**src/rtl/led_pattern_sched.sv**
```systemverilog
// Round-robin time-share of one LED between N_REQ pattern requesters.
// Plays the granted pattern MSB-first at a prescaled bit rate, then idles for a gap before releasing.
module led_pattern_sched #(
  parameter int unsigned N_REQ      = 4,
  parameter int unsigned PAT_W      = 16,
  parameter int unsigned TICK_DIV   = 16000,
  parameter int unsigned STEP_TICKS = 100,
  parameter int unsigned GAP_STEPS  = 2,
  parameter logic        IDLE_LEVEL = 1'b0
) (
  input  logic                   CLK,
  input  logic                   reset,
  input  logic [N_REQ-1:0]       req,
  input  logic [N_REQ*PAT_W-1:0] pattern,
  output logic [N_REQ-1:0]       grant,
  output logic [N_REQ-1:0]       done,
  output logic                   busy,
  output logic                   LED,
  output logic                   PIN_14
);

  localparam int unsigned SEL_W   = (N_REQ > 1) ? $clog2(N_REQ) : 1;
  localparam int unsigned PRE_W   = (TICK_DIV > 1) ? $clog2(TICK_DIV) : 1;
  localparam int unsigned STEP_W  = (STEP_TICKS > 1) ? $clog2(STEP_TICKS) : 1;
  localparam int unsigned SEG_MAX = (PAT_W > GAP_STEPS) ? PAT_W : GAP_STEPS;
  localparam int unsigned SEG_W   = (SEG_MAX > 1) ? $clog2(SEG_MAX) : 1;
  localparam int unsigned REST_W  = PAT_W - 1;

  typedef enum logic [1:0] {S_IDLE, S_PLAY, S_GAP} state_t;

  state_t             state_q, state_d;
  logic [SEL_W-1:0]   sel_q, sel_d, rr_q, rr_d, arb_sel, sel_inc;
  logic [REST_W-1:0]  rest_q, rest_d;
  logic [PRE_W-1:0]   pre_q, pre_d;
  logic [STEP_W-1:0]  step_q, step_d;
  logic [SEG_W-1:0]   seg_q, seg_d;
  logic [N_REQ-1:0]   grant_q, grant_d, done_q, done_d;
  logic               busy_q, busy_d, led_q, led_d;
  logic               arb_found, tick, step_last, bit_end, req_held;
  logic [PAT_W-1:0]   pat_sel;

  function automatic logic [N_REQ-1:0] onehot(input logic [SEL_W-1:0] s);
    onehot = '0;
    for (int unsigned i = 0; i < N_REQ; i++)
      if (s == SEL_W'(i)) onehot[i] = 1'b1;
  endfunction

  // First requesting index at or after the rr pointer, with wrap
  always_comb begin
    arb_found = 1'b0;
    arb_sel   = '0;
    pat_sel   = '0;
    for (int unsigned i = 0; i < N_REQ; i++) begin
      for (int unsigned j = 0; j < N_REQ; j++) begin
        if (!arb_found && req[j] &&
            ((32'(rr_q) + i == j) || (32'(rr_q) + i == j + N_REQ))) begin
          arb_found = 1'b1;
          arb_sel   = SEL_W'(j);
          pat_sel   = pattern[j*PAT_W +: PAT_W];
        end
      end
    end
  end

  assign tick      = (pre_q == PRE_W'(TICK_DIV - 1));
  assign step_last = (step_q == STEP_W'(STEP_TICKS - 1));
  assign bit_end   = tick && step_last;
  assign req_held  = |(req & grant_q);
  assign sel_inc   = (sel_q == SEL_W'(N_REQ - 1)) ? '0 : sel_q + SEL_W'(1);

  always_ff @(posedge CLK or posedge reset) begin
    if (reset) begin
      state_q <= S_IDLE;
      sel_q   <= '0;
      rr_q    <= '0;
      rest_q  <= '0;
      pre_q   <= '0;
      step_q  <= '0;
      seg_q   <= '0;
      grant_q <= '0;
      done_q  <= '0;
      busy_q  <= 1'b0;
      led_q   <= IDLE_LEVEL;
    end else begin
      state_q <= state_d;
      sel_q   <= sel_d;
      rr_q    <= rr_d;
      rest_q  <= rest_d;
      pre_q   <= pre_d;
      step_q  <= step_d;
      seg_q   <= seg_d;
      grant_q <= grant_d;
      done_q  <= done_d;
      busy_q  <= busy_d;
      led_q   <= led_d;
    end
  end

  always_comb begin
    state_d = state_q;
    sel_d   = sel_q;
    rr_d    = rr_q;
    rest_d  = rest_q;
    pre_d   = pre_q;
    step_d  = step_q;
    seg_d   = seg_q;
    grant_d = grant_q;
    done_d  = '0;
    busy_d  = busy_q;
    led_d   = led_q;
    case (state_q)
      S_IDLE: begin
        if (arb_found) begin
          state_d = S_PLAY;
          sel_d   = arb_sel;
          grant_d = onehot(arb_sel);
          busy_d  = 1'b1;
          rest_d  = pat_sel[REST_W-1:0];
          led_d   = pat_sel[PAT_W-1];
          pre_d   = '0;
          step_d  = '0;
          seg_d   = '0;
        end
      end
      S_PLAY, S_GAP: begin
        pre_d = tick ? '0 : pre_q + PRE_W'(1);
        if (tick) step_d = step_last ? '0 : step_q + STEP_W'(1);
        // A dropped request wins over every bit-end action, including completion
        if (!req_held) begin
          state_d = S_IDLE;
          led_d   = IDLE_LEVEL;
          grant_d = '0;
          busy_d  = 1'b0;
          rr_d    = sel_inc;
        end else if (bit_end) begin
          if (state_q == S_PLAY && seg_q != SEG_W'(PAT_W - 1)) begin
            led_d  = rest_q[REST_W-1];
            rest_d = rest_q << 1;
            seg_d  = seg_q + SEG_W'(1);
          end else if (state_q == S_PLAY && GAP_STEPS != 0) begin
            state_d = S_GAP;
            led_d   = IDLE_LEVEL;
            seg_d   = '0;
          end else if (state_q == S_GAP && seg_q != SEG_W'(GAP_STEPS - 1)) begin
            seg_d = seg_q + SEG_W'(1);
          end else begin
            state_d = S_IDLE;
            led_d   = IDLE_LEVEL;
            done_d  = onehot(sel_q);
            grant_d = '0;
            busy_d  = 1'b0;
            rr_d    = sel_inc;
          end
        end
      end
      default: state_d = S_IDLE;
    endcase
  end

  assign grant  = grant_q;
  assign done   = done_q;
  assign busy   = busy_q;
  assign LED    = led_q;
  assign PIN_14 = led_q;

endmodule

```
**config.mk**
```make
export PLATFORM = ihp-sg13g2
export DESIGN_NAME = led_pattern_sched
export DESIGN_NICKNAME = d
export VERILOG_FILES = /design/src/rtl/led_pattern_sched.sv
export SDC_FILE = /design/constraint.sdc
export NUM_CORES = 1
export LEC_CHECK = 0
export BUFFER_PORTS_ARGS = -buffer_cell sg13g2_buf_2
export CAP_MARGIN = 20
export CELL_PAD_IN_SITES_DETAIL_PLACEMENT = 1
export CELL_PAD_IN_SITES_GLOBAL_PLACEMENT = 1
export CORE_ASPECT_RATIO = 0.75
export CORE_UTILIZATION = 45
export DETAILED_ROUTE_END_ITERATION = 10
export GPL_TIMING_DRIVEN = 0
export PLACE_DENSITY = 0.9
export SYNTH_ARGS = -nofsm -noshare
export SYNTH_HDL_FRONTEND = slang
export SYNTH_SLANG_ARGS = --single-unit
```
**constraint.sdc**
```tcl
create_clock -name CLK -period 3.46 [get_ports CLK]
set_input_delay 0.519 -clock CLK [delete_from_list [all_inputs] [get_ports CLK]]
set_output_delay 0.519 -clock CLK [all_outputs]
set_load 0.02 [all_outputs]
```
; ---- Yosys cells after proc, flatten, opt, wreduce, memory -nomap -nowiden
; Cells that the tools add are included.
; Widths: inputs -> output; s select.
[word_totals]
register_bits = 56
[op_classes]
bitwise = 1
add_sub_neg = 7
n_mux = 113
reduce_logical = 80
eq_ne = 52
[ops]
columns = cell, n
row1 = $eq 32x3->1 const B, 9
row2 = $mux 16, 16
row3 = $eq 32x2->1 const B, 6
row4 = $logic_not 32->1, 4
row5 = $eq 32x1->1 const B, 3
row6 = $mux 4, 18
row7 = $mux 15, 4
row8 = $mux 2, 26
row9 = $mux 1, 36
row10 = $logic_and 1x1->1, 34
row11 = $pmux 15 s2, 1
row12 = $mux 14, 2
row13 = $pmux 14 s2, 1
row14 = $mux 7, 3
row15 = $ne 2x2->1 const B, 9
row16 = $pmux 4 s2, 2
row17 = $logic_not 1->1, 15
row18 = $reduce_and 5->1, 3
row19 = $add 14x1->14 const B, 1
row20 = $eq 14x14->1 const B, 1
row21 = $eq 2x2->1 const B, 7
row22 = $pmux 7 s2, 1
row23 = $logic_or 1x1->1, 12
row24 = $ne 3x3->1 const B, 4
row25 = 22 further kinds, 35

; ---- Depth between registers and ports, before layout
; Gate-level depths: netlist (run 1).
[depth]
ltp_word = 67
mapped_depth = 9

; ---- Least setup slack after synthesis (run 1)
; No wires, ideal clock.
[synth_timing]
kind = input to register
from = input req[0]
to = register rest_q[14]
required_ns = 3.342
n_path_buf = 3
t_arrival_ns = 1.501
path_slack_ns = 1.840
setup_time_ns = 0.118
path_stages = 8
path_cell_list = buf_1 > or2_1 > a221oi_1 > buf_1 > buf_1 > a221oi_1 > a22oi_1 > mux2_1
[synth_between]
elab_chain_cells = 64
word_cells_on_any_way = 85
classes_between = 2 x eq/ne / 34 x mux / 1 x bitwise / 48 x reduce/logical
[synth_lines]
columns = item, line_no
row1 = "start, declared", 13  ; input logic [N_REQ-1:0] req,
row2 = $logic_and 1x1->1, 55  ; if (!arb_found && req[j] &&
row3 = $mux 1, 55
row4 = $logic_not 1->1, 55
row5 = $logic_and 1x1->1 (2 in a row), 55
row6 = $mux 1, 55
row7 = $logic_not 1->1, 55
row8 = $logic_and 1x1->1 (2 in a row), 55
row9 = $mux 1, 55
row10 = [... 44 more ...], -
row11 = $logic_not 1->1, 55
row12 = $logic_and 1x1->1 (2 in a row), 55
row13 = $mux 1, 55
row14 = $logic_not 1->1, 55
row15 = $logic_and 1x1->1 (2 in a row), 55
row16 = $mux 1 or $mux 16 (tied branches), 55
row17 = $ne 2x2->1 (no source line) or $mux 15 (tied branches), -
row18 = $reduce_and 5->1 (no source line) or $pmux 15 s2 (tied branches), -
row19 = "end signal, assigned", 88  ; rest_q <= rest_d;
row20 = "end, declared", 33  ; logic [REST_W-1:0] rest_q, rest_d;
; Parallel ways exist; a longest one is shown, timed or not. The select of a mux whose other input is x is not followed.
; A chain may end at the register's enable or synchronous reset.

; ---- Worst setup path after layout (run 1)
[layout_timing]
from = input req[2]
to = register rest_q[3]
[layout_between]
elab_chain_cells = 57
word_cells_on_any_way = 76
classes_between = 2 x eq/ne / 30 x mux / 1 x bitwise / 43 x reduce/logical
[layout_lines]
columns = item, line_no
row1 = $logic_and 1x1->1 (2 in a row), 55
row2 = $mux 1, 55
row3 = $logic_not 1->1, 55
row4 = $logic_and 1x1->1 (2 in a row), 55
row5 = $mux 1, 55
row6 = $logic_not 1->1, 55
row7 = $logic_and 1x1->1 (2 in a row), 55
row8 = $mux 1, 55
row9 = [... 36 more ...], -
row10 = $logic_not 1->1, 55
row11 = $logic_and 1x1->1 (2 in a row), 55
row12 = $mux 1, 55
row13 = $logic_not 1->1, 55
row14 = $logic_and 1x1->1 (2 in a row), 55
row15 = $mux 1 or $mux 16 (tied branches), 55
row16 = $ne 2x2->1 (no source line) or $mux 15 (tied branches), -
row17 = $reduce_and 5->1 (no source line) or $pmux 15 s2 (tied branches), -
; Parallel ways exist; a longest one is shown, timed or not. The select of a mux whose other input is x is not followed.

==> results of run 1 <==
-- stage by stage --
stage | hold slack, ps | utilization | setup slack, ps | total power (W) | cell area [sq um]
after detailed placement | 302.3 | 0.5403 | 1314 | 0.002146 | 7290
after global routing | 322.8 | 0.5500 | 1364 | 0.002519 | 7421
after CTS | 319.0 | 0.5500 | 1515 | 0.002383 | 7421
after floorplan | 271.4 | - | 1752 | 0.001849 | 6405
after global placement | 283.0 | 0.5258 | 1297 | 0.002051 | 7094
final | 313.3 | 0.5500 | 1486 | 0.002382 | 7421
-- per-layer routing --
| metal | wire [um] | global-route usage |
|---|---|---|
| Metal5 | 0 | 0 |
| Metal4 | 455 | 0 |
| Metal3 | 6596 | 0.1359 |
| Metal2 | 9241 | 0.2442 |
-- area by class of cell --
cell class	instances	area (sq um)	area share
inverter	30	163.3	0.02200
buffer	39	424.6	0.05721
timing repair buffer	103	885.4	0.1193
multi-input combinational	288	3074	0.4142
clock buffer	9	130.6	0.01760
sequential	56	2743	0.3697
-- worst max path at each step --
stage	startpoint	endpoint	slack, ps	depth (start not counted)
after floorplan	reset	LED$_DFFE_PP0P_	1750	1
after global placement	reset	done[1]$_DFF_PP0_	1300	2
after detailed placement	req[2]	rest_q[3]$_DFFE_PP0P_	1310	12
after CTS	pre_q[2]$_DFFE_PP0P_	rest_q[1]$_DFFE_PP0P_	1520	9
after global routing	pre_q[1]$_DFFE_PP0P_	rest_q[1]$_DFFE_PP0P_	1360	9
final	req[2]	rest_q[3]$_DFFE_PP0P_	1490	12
-- critical path, stage by stage --
cell      delay (ps)
buf_1             60
buf_1            150
nor2_1           150
o21ai_1           80
a21oi_1          100
buf_1            110
buf_1            190
buf_1            140
buf_1            180
a221oi_1         160
a22oi_1          130
mux2_1           120
-- report_power, final --
group | total, W | internal, W | switching [W]
Sequential | 0.00118 | 0.00111 | 0.0000725
Clock | 0.000237 | 0.0000962 | 0.000141
Combinational | 0.000964 | 0.000441 | 0.000524
-- cells by family (layout without fill, tap and decap cells) --
family	count (synthesis)	count (layout)	synth area share
AND/OR/NAND/NOR	131	131	0.1879
flip-flops	56	56	0.4284
XOR/XNOR	6	6	0.01360
buffers and inverters	69	181	0.09181
AO/OA/AOI/OAI	130	130	0.2188
multiplexers	21	21	0.05950
-- cell usage in the layout (no fill, tap or decap), types with 13 or more instances in the layout --
cell	synthesis	routed
and2_1	13	13
inv_1	30	30
a21oi_1	21	21
buf_1	29	56
mux2_1	21	21
a22oi_1	39	39
a221oi_1	19	19
nor2_1	24	24
buf_2	3	79
nand2_1	25	25
o21ai_1	38	38
dfrbpq_1	56	56
nand2b_1	13	13
-- sequential cells by signal (all words and copies together) (netlist names), 2 cells and up --
register  count
step_q        7
state_q       2
done          4
pre_q        14
seg_q         4
sel_q         2
rr_q          2
rest_q       15
grant         4
==> metrics.md, run 1 <==
| Metric | Value |
|---|---|
| Yosys warns | 1 |
| FMAX | 0.5066 GHz |
| Post-layout min period | 1974 ps |
| Clk Latency, worst-skew pair | 240 ps |
| Worst R2R Setup Slack | 1520 ps |
| Clock slew at reported path FFs | 50 ps |
| Clock sink total | 56 |
| Synth top area cells | dfrbpq_1 43%, a22oi_1 6.6%, mux2_1 6.0% |
| Synthesized instance count | 413 |
| RD Place Congestion | 0.4444 |
| Routed Antenna Nets | 0 |
| Largest vdd supply drop | 5573 uV |
| Fin Setup TNS | 0 ps |
| Hold Path Stages | 1 |
| Initial antenna violation count | 0 |
| Finished Layout Cells | 525 |
| Critical Path End Type | flop |
| Row Count | 26 |
| Synth top area share | 0.4284 |
| DRC | 0 |
| Final Skew | 9.632 ps |
| Total GRT Usage | 0.09253 |
| Final hold vios | 0 |
| Vias/cell | 6.710 |
| Most frequent cells after synthesis | 56 x dfrbpq_1, 39 x a22oi_1, 38 x o21ai_1 |
| Area grow syn2layout | 15.86% |
| N_diodes | 0 |
| Tightest Pin Transition | 469.4 ps |
| Number of synthesized register bits | 56 |
| Pwr dens | 321.0 nW/um^2 |
| Most common cell in the netlist | dfrbpq_1 |
| Placed cells | 516 |
| Syn Nets | 483 |
| CTS root buf | buf_4 |
| Clock buffer count from CTS | 9 |
| Dominant cell type by area after synthesis | dfrbpq_1 |
| Crit start category | input pin |
| Aggregate global routing overflow | 0 |
| Hold Path Sink | busy$_DFFE_PP0P_ |
| # fillers | 935 |
| Drt pass-1 iters | 4 |
| Leak | 364.6 nW |
| Routed wire length | 16,290 um |
| Die Span X | 172.8 um |
| Average cell area after synthesis | 15.51 sq um |
| Reg-to-reg critical path endpoint | rest_q[1]$_DFFE_PP0P_ |
| Via count of the first global-routing pass | 3,717 |
| Avg WL per Cell | 31.03 um |
| Full die area | 23,900 sq um |
| Tap cells | 0 |
| Critical Path Fanout Max | 8 |
| Die Height | 138.3 um |
| CTS max path bufs | 2 |
| Fin nets | 597 |
| Post-CTS Hold Fix Bufs | 0 |
| Worst r2r src | pre_q[2]$_DFFE_PP0P_ |
| Max-cap viol count | 0 |
| Worst path required time | 3580 ps |
| Hold Crit Start | busy$_DFFE_PP0P_ |
| IO buf count | 76 |
| Worst setup path category | input pin to flop |
| Layout cell share with drive strength beyond 1 | 0.1924 |
| Postcts setup bufs | 0 |
| Largest net degree at the start of global routing | 9 |
| Setup violators final | 0 |
| Post-synthesis sequential area ratio | 0.4284 |
| Unique masters post-synth | 32 |
| Vias | 3,523 |
| Initial core utilization | 0.4747 |
| Worst Hold Class | flop to flop |
| Worst EP arrival | 2090 ps |
| Reg2Reg Depth | 9 |
| First-pass GRT wire length | 25,680 um |
| Core Area | 13,490 sq um |
| Post-Syn Area | 6405 sq um |
| Initial DRC count | 191 |
| Hpwl dp | 13,000 um |
| Post-CTS resize count | 0 |
| Ys flop type | dfrbpq_1 |
| CTS tree | done |
| RSZ-0062 raised after global routing | no |
| H-tree levels | 3 |
| Pins over their fanout limit | 0 |
| Final Max Tran Viols | 0 |
| Ports | 81 |
| Tcrit/Tclk final | 0.5705 |
| Status | finished clean |
| Worst slew margin | 0.8128 |
Power figures use the tool's default switching activity.
==> run 2, diff against run 1 <==
--- a/config.mk
+++ b/config.mk
@@ -10,10 +10,10 @@
 export CELL_PAD_IN_SITES_DETAIL_PLACEMENT = 1
 export CELL_PAD_IN_SITES_GLOBAL_PLACEMENT = 1
 export CORE_ASPECT_RATIO = 0.75
-export CORE_UTILIZATION = 45
+export CORE_UTILIZATION = 40
 export DETAILED_ROUTE_END_ITERATION = 10
 export GPL_TIMING_DRIVEN = 0
-export PLACE_DENSITY = 0.9
+export PLACE_DENSITY = 0.85
 export SYNTH_ARGS = -nofsm -noshare
 export SYNTH_HDL_FRONTEND = slang
 export SYNTH_SLANG_ARGS = --single-unit
==> constraint.sdc (replaced) <==
create_clock -name CLK -period 1.75 [get_ports CLK]
set_input_delay 0.2625 -clock CLK [delete_from_list [all_inputs] [get_ports CLK]]
set_output_delay 0.2625 -clock CLK [all_outputs]
set_load 0.02 [all_outputs]
==> run 2 against run 1 <==
Worst setup slack worse by 1400 ps. Clock power grew to 2.9 times the previous value. Via count is 2.2% lower. Largest power group unchanged. Cell area is 1.9% higher. Largest cell class unchanged. Non-clock buffer count is 5 higher. Power is 110% higher. Flip-flop and latch count stayed put. Wire length is 1.8% lower. Critical path depth is 2 lower.
==> metrics.md, run 2 (synthesis gave the netlist of run 1 again) <==
| Metric | Value |
|---|---|
| Status | finished clean |
| Worst path required time | 1810 ps |
| Routed Antenna Nets | 0 |
| Largest vdd supply drop | 37,370 uV |
| Core Area | 15,390 sq um |
| Drt pass-1 iters | 4 |
| Via count of the first global-routing pass | 3,651 |
| Vias | 3,446 |
| DRC | 0 |
| Routed wire length | 16,010 um |
| Register bank with the most flops | rest_q |
| Min Hold Slack | 298.8 ps |
| Worst R2R Setup Slack | 100 ps |
| N_diodes | 0 |
| Most frequent cells in the layout | 83 x buf_2, 57 x buf_1, 56 x dfrbpq_1 |
| Finished Layout Cells | 530 |
| Top sig layer | Metal4 |
| H-tree levels | 3 |
| Tap cells | 0 |
| Max-cap viol count | 0 |
| Reg-to-reg critical path endpoint | rest_q[8]$_DFFE_PP0P_ |
| Tot Pwr | 0.004938 W |
| Metal4 WL | 444 um |
| Setup violators final | 0 |
| Crit start category | flop |
| Worst Hold Class | flop to flop |
| Internal power | 0.003457 W |
| DRT Metal2 WL | 8760 um |
| FMAX | 0.6043 GHz |
| Critical Path Fanout Max | 8 |
| Post-layout min period | 1655 ps |
| RSZ-0062 raised after global routing | no |
| Regs by FF count | rest_q x15, pre_q x14, step_q x7 |
| Die Height | 144.6 um |
| IO buf count | 76 |
| Pwr dens | 652.8 nW/um^2 |
| Initial antenna violation count | 0 |
| Area grow syn2layout | 18.10% |
| CTS root buf | buf_8 |
| Pins over their fanout limit | 0 |
| First-pass GRT wire length | 25,000 um |
| Hpwl dp | 12,960 um |
| Layout Utilization | 0.4914 |
| Final hold vios | 0 |
| Initial DRC count | 207 |
| Metal3 routed wirelength | 6802 um |
| Worst setup path category | flop to flop |
| Leak | 471.3 nW |
| Reg2Reg Depth | 10 |
| Largest net degree at the start of global routing | 9 |
| Clock slew at reported path FFs | 30 ps |
| Worst slew margin | 0.8782 |
| Row Count | 28 |
| Largest register FFs | 15 |
| Placed cells | 517 |
| Ports | 81 |
| Die Span X | 181.1 um |
| Fin nets | 602 |
| Aggregate global routing overflow | 0 |
| Switch share | 0.2999 |
| CTS max path bufs | 2 |
| Initial core utilization | 0.4161 |
| Tightest Pin Transition | 305.4 ps |
| Critical Path End Type | flop |
| Flop pwr share | 0.473 |
| Combinational Power Share | 0.389 |
| Tcrit/Tclk final | 0.9457 |
| Clk pwr share | 0.138 |
| Hold Path Stages | 1 |
| CTS tree | done |
| Hold Crit Start | pre_q[13]$_DFFE_PP0P_ |
| Clk Latency, worst-skew pair | 170 ps |
| Vias/cell | 6.502 |
| Worst EP arrival | 1710 ps |
| Worst r2r src | pre_q[0]$_DFFE_PP0P_ |
| Clock buffer count from CTS | 9 |
| Sw Pwr | 0.001481 W |
| Total GRT Usage | 0.08115 |
| Final Max Tran Viols | 0 |
| Clock sink total | 56 |
| RD Place Congestion | 0.4826 |
| Final Skew | 5.157 ps |
| # fillers | 1,108 |
| Layout cell share with drive strength beyond 1 | 0.2019 |
| Hold Path Sink | pre_q[13]$_DFFE_PP0P_ |
| Full die area | 26,190 sq um |
| Most common cell after layout, fill and taps aside | buf_2 |
| Avg WL per Cell | 30.20 um |
==> run 2: cell count changes in the layout (fill, tap and decap cells not counted), sizes merged <==
| cell | previous run | this run |
|---|---|---|
| buf | 151 | 156 |
==> run 2: critical path, stage by stage, from the launching register on <==
cell,delay [ps]
dfrbpq_1,190
buf_8,80
nand4_1,160
nor4_2,210
and3_1,190
buf_8,90
a21o_2,110
buf_8,90
buf_16,70
buf_2,160
mux2_1,200
==> run 2: per-layer routing <==
layer / vias to the layer above / GRT usage
Metal1: 1762 / -
Metal2: 1604 / 0.2062
Metal3: 80 / 0.1273
Metal4: 0 / 0
Metal5: - / 0
==> run 2: through the flow <==
stage / setup TNS, ps / worst slack, ps / cell area [sq um]
2_1_floorplan: 0 / 273.8 / 6405
3_3_place_gp: -7480 / -158.4 / 7094
3_5_place_dp: -1564 / -203.5 / 7298
4_1_cts: 0 / 37.39 / 7537
5_1_grt: 0 / 14.41 / 7564
6_report: 0 / 95.07 / 7564
==> run 2: how the worst max path moves through the flow <==
stage,slack [ps],end,from,cells after the start
floorplan,270,rest_q[14]$_DFFE_PP0P_,pre_q[0]$_DFFE_PP0P_,9
global placement,-160,done[1]$_DFF_PP0_,reset,2
detailed placement,-200,rest_q[7]$_DFFE_PP0P_,pre_q[0]$_DFFE_PP0P_,10
CTS,40,rest_q[7]$_DFFE_PP0P_,rr_q[1]$_DFFE_PP0P_,10
global route,10,rest_q[8]$_DFFE_PP0P_,pre_q[2]$_DFFE_PP0P_,9
finish,100,rest_q[8]$_DFFE_PP0P_,pre_q[0]$_DFFE_PP0P_,10
==> run 2: cell type report <==
cell class | instances | area [sq um] | share of cell area
Multi-Input combinational cell | 288 | 3092 | 0.4087
Clock buffer | 9 | 212.3 | 0.02806
Buffer | 39 | 428.2 | 0.05661
Sequential cell | 56 | 2743 | 0.3627
Timing Repair Buffer | 108 | 925.3 | 0.1223
Inverter | 30 | 163.3 | 0.02159
==> run 2: timing repair <==
item | CTS | global route
setup buffers | 1 | 3
hold buffers | 0 | 0
hold endpoints to repair | 0 | 0
setup endpoints to repair | 8 | 9
pin swaps | 0 | 2
gates resized for setup | 3 | 3
==> run 2: power groups by stage <==
| stage | Combinational, W | Sequential (W) | Clock (W) |
|---|---|---|---|
| 3_3_place_gp | 0.00174 | 0.00234 | 0 |
| 4_1_cts | 0.00191 | 0.00234 | 0.000699 |
| 5_1_grt | 0.00211 | 0.00236 | 0.000738 |
| 3_5_place_dp | 0.00189 | 0.00235 | 0 |
| 6_report | 0.00192 | 0.00233 | 0.000683 |
| 2_1_floorplan | 0.00132 | 0.00234 | 0 |
==> run 3, diff against run 2 <==
--- a/config.mk
+++ b/config.mk
@@ -10,10 +10,10 @@
 export CELL_PAD_IN_SITES_DETAIL_PLACEMENT = 1
 export CELL_PAD_IN_SITES_GLOBAL_PLACEMENT = 1
 export CORE_ASPECT_RATIO = 0.75
-export CORE_UTILIZATION = 40
+export CORE_UTILIZATION = 44
 export DETAILED_ROUTE_END_ITERATION = 10
 export GPL_TIMING_DRIVEN = 0
-export PLACE_DENSITY = 0.85
+export PLACE_DENSITY = 0.88
 export SYNTH_ARGS = -nofsm -noshare
 export SYNTH_HDL_FRONTEND = slang
 export SYNTH_SLANG_ARGS = --single-unit
==> constraint.sdc (replaced) <==
create_clock -name CLK -period 1.8 [get_ports CLK]
set_input_delay 0.27 -clock CLK [delete_from_list [all_inputs] [get_ports CLK]]
set_output_delay 0.27 -clock CLK [all_outputs]
set_load 0.02 [all_outputs]
==> run 3 against run 2 <==
Via count grew 1.2%. Clock power shrank 3%. First-iteration DRC count shrank 18%. Cell area shrank 0.29%. Clock skew shrank 2.4 ps. Sequential share of layout area grew 0.10 points. Wire length shrank 0.46%. Fmax shrank 3.2%. Global-route usage grew 0.69 points. Count of clock-buffer cells in the layout is the same. Worst hold slack gained 5.3 ps. Critical endpoint is now rest_q[1]$_DFFE_PP0P_.
==> metrics.md, run 3 (synthesis gave the netlist of run 1 again) <==
| Metric | Value |
|---|---|
| Status | finished clean |
| Tightest Pin Transition | 328.8 ps |
| Ports | 81 |
| Initial DRC count | 169 |
| DRT Metal2 WL | 8670 um |
| Register bank with the most flops | rest_q |
| Reg-to-reg critical path endpoint | rest_q[1]$_DFFE_PP0P_ |
| Finished Cell Area | 7542 sq um |
| Worst Setup SP | rr_q[1]$_DFFE_PP0P_ |
| Post-layout min period | 1710 ps |
| Critical Path End Type | flop |
| Core Area | 14,160 sq um |
| Aggregate global routing overflow | 0 |
| Post-CTS Hold Fix Bufs | 0 |
| N_diodes | 0 |
| Most common cell after layout, fill and taps aside | buf_2 |
| Routed wire length | 15,930 um |
| Largest net degree at the start of global routing | 9 |
| Largest vdd supply drop | 7358 uV |
| IO buf count | 76 |
| Clock sink total | 56 |
| Worst EP arrival | 1770 ps |
| First-pass GRT wire length | 24,700 um |
| Metal3 routed wirelength | 6573 um |
| Reg2Reg Depth | 11 |
| Row Count | 27 |
| Layout cell share with drive strength beyond 1 | 0.2110 |
| # fillers | 992 |
| RSZ-0062 raised after global routing | no |
| Initial core utilization | 0.4524 |
| Regs by FF count | rest_q x15, pre_q x14, step_q x7 |
| Setup violators final | 0 |
| Tot Pwr | 0.004790 W |
| Worst r2r src | rr_q[1]$_DFFE_PP0P_ |
| Clock buffer count from CTS | 9 |
| Fin nets | 598 |
| Crit-path slowest cell | dfrbpq_1 |
| Vias | 3,489 |
| Crit start category | flop |
| Max-cap viol count | 0 |
| Placed inst area | 7290 sq um |
| H-tree levels | 3 |
| Worst path cell trace | buf_1 -> buf_2 -> nor2_1 -> a221oi_1 -> nor2b_1 -> buf_1 -> buf_1 -> buf_1 -> a22oi_1 -> a22oi_1 -> mux2_1 |
| Most used cell, CP | buf_1 |
| Metal4 WL | 690 um |
| Min Hold Slack | 304.1 ps |
| DRC | 0 |
| Worst R2R Setup Slack | 90 ps |
| Tcrit/Tclk final | 0.9502 |
| Critical path's largest stage delay | 220 ps |
| Via count of the first global-routing pass | 3,644 |
| FMAX | 0.5846 GHz |
| Pre-CTS WS | -92.16 ps |
| Full die area | 24,310 sq um |
| Pwr dens | 635.1 nW/um^2 |
| CTS root buf | buf_8 |
| Worst slew margin | 0.8689 |
| Final hold vios | 0 |
| Routed Antenna Nets | 0 |
| CP Capture Point | rest_q[1]$_DFFE_PP0P_ |
| Layout Utilization | 0.5327 |
| Worst Hold Class | flop to flop |
| Die Span X | 174.3 um |
| Critical Path Fanout Max | 8 |
| Worst setup path category | flop to flop |
| Largest register FFs | 15 |
| RD Place Congestion | 0.4883 |
| Vias/cell | 6.633 |
| Final worst slack | 89.56 ps |
| Avg WL per Cell | 30.29 um |
| Die Height | 139.5 um |
| Final Max Tran Viols | 0 |
| Drt pass-1 iters | 5 |
| Most frequent cells in the layout | 87 x buf_2, 56 x dfrbpq_1, 49 x buf_1 |
| Final Skew | 2.739 ps |
| Clock slew at reported path FFs | 30 ps |
| Total GRT Usage | 0.08804 |
| Leak | 399.2 nW |
| Area grow syn2layout | 17.76% |
| Initial antenna violation count | 0 |
| Pins over their fanout limit | 0 |
| CTS tree | done |
| Hpwl dp | 12,600 um |
| Worst path required time | 1860 ps |
| CTS max path bufs | 2 |
| Tap cells | 0 |
| Clk Latency, worst-skew pair | 180 ps |
run 3: cell types whose count changed in the layout (fill, tap and decap cells not counted):
| cell | previous run | this run |
|---|---|---|
| buf_2 | 83 | 87 |
| buf_1 | 57 | 49 |
run 3: what timing repair did:
item,in CTS,in global routing
pin swaps,0,2
setup endpoints to repair,8,7
setup buffers,1,0
resized for setup,5,5
run 3: worst min path at each step:
stage                                      from               endpoint  depth (start not counted)
after floorplan           pre_q[13]$_DFFE_PP0P_  pre_q[13]$_DFFE_PP0P_                          1
after global placement    step_q[6]$_DFFE_PP0P_  step_q[6]$_DFFE_PP0P_                          1
after detailed placement  pre_q[13]$_DFFE_PP0P_  pre_q[13]$_DFFE_PP0P_                          1
after CTS                 pre_q[13]$_DFFE_PP0P_  pre_q[13]$_DFFE_PP0P_                          1
after global routing      pre_q[13]$_DFFE_PP0P_  pre_q[13]$_DFFE_PP0P_                          1
final                     pre_q[13]$_DFFE_PP0P_  pre_q[13]$_DFFE_PP0P_                          1
run 3: area by class of cell:
class / instances / area (sq um) / share of cell area
plain buffers: 39 / 426.4 / 0.05653
flip-flops and latches: 56 / 2743 / 0.3637
inverters: 30 / 163.3 / 0.02165
multi-input cells: 288 / 3092 / 0.4099
clock buffers: 9 / 212.3 / 0.02815
repair buffers: 104 / 905.4 / 0.1200
run 3: where the power goes:
group	total [W]	internal [W]	switching, W
Combinational	0.00185	0.000859	0.000995
Clock	0.000664	0.000368	0.000296
Sequential	0.00227	0.00214	0.000133
run 3: worst max-delay path, delay by kind of cell (launching register included):
family / cells / cell delay (ps)
flops: 1 / 220
buf+inv: 5 / 680
mux: 1 / 160
simple gates: 2 / 130
compound gates: 3 / 390
run 3: metrics by stage:
step,TNS (ps),std cells
floorplan,0,413
global placement,-6490,489
detailed placement,-690.5,516
CTS,0,526
global route,0,526
finish,0,526
run 3: layer usage:
layer   global-route usage  up-vias  part of all wire
Metal5                   0        -                 0
Metal1                   -     1753                 -
Metal4            0.003794        0             0.043
Metal2              0.2324     1638              0.54
Metal3              0.1296       98              0.41
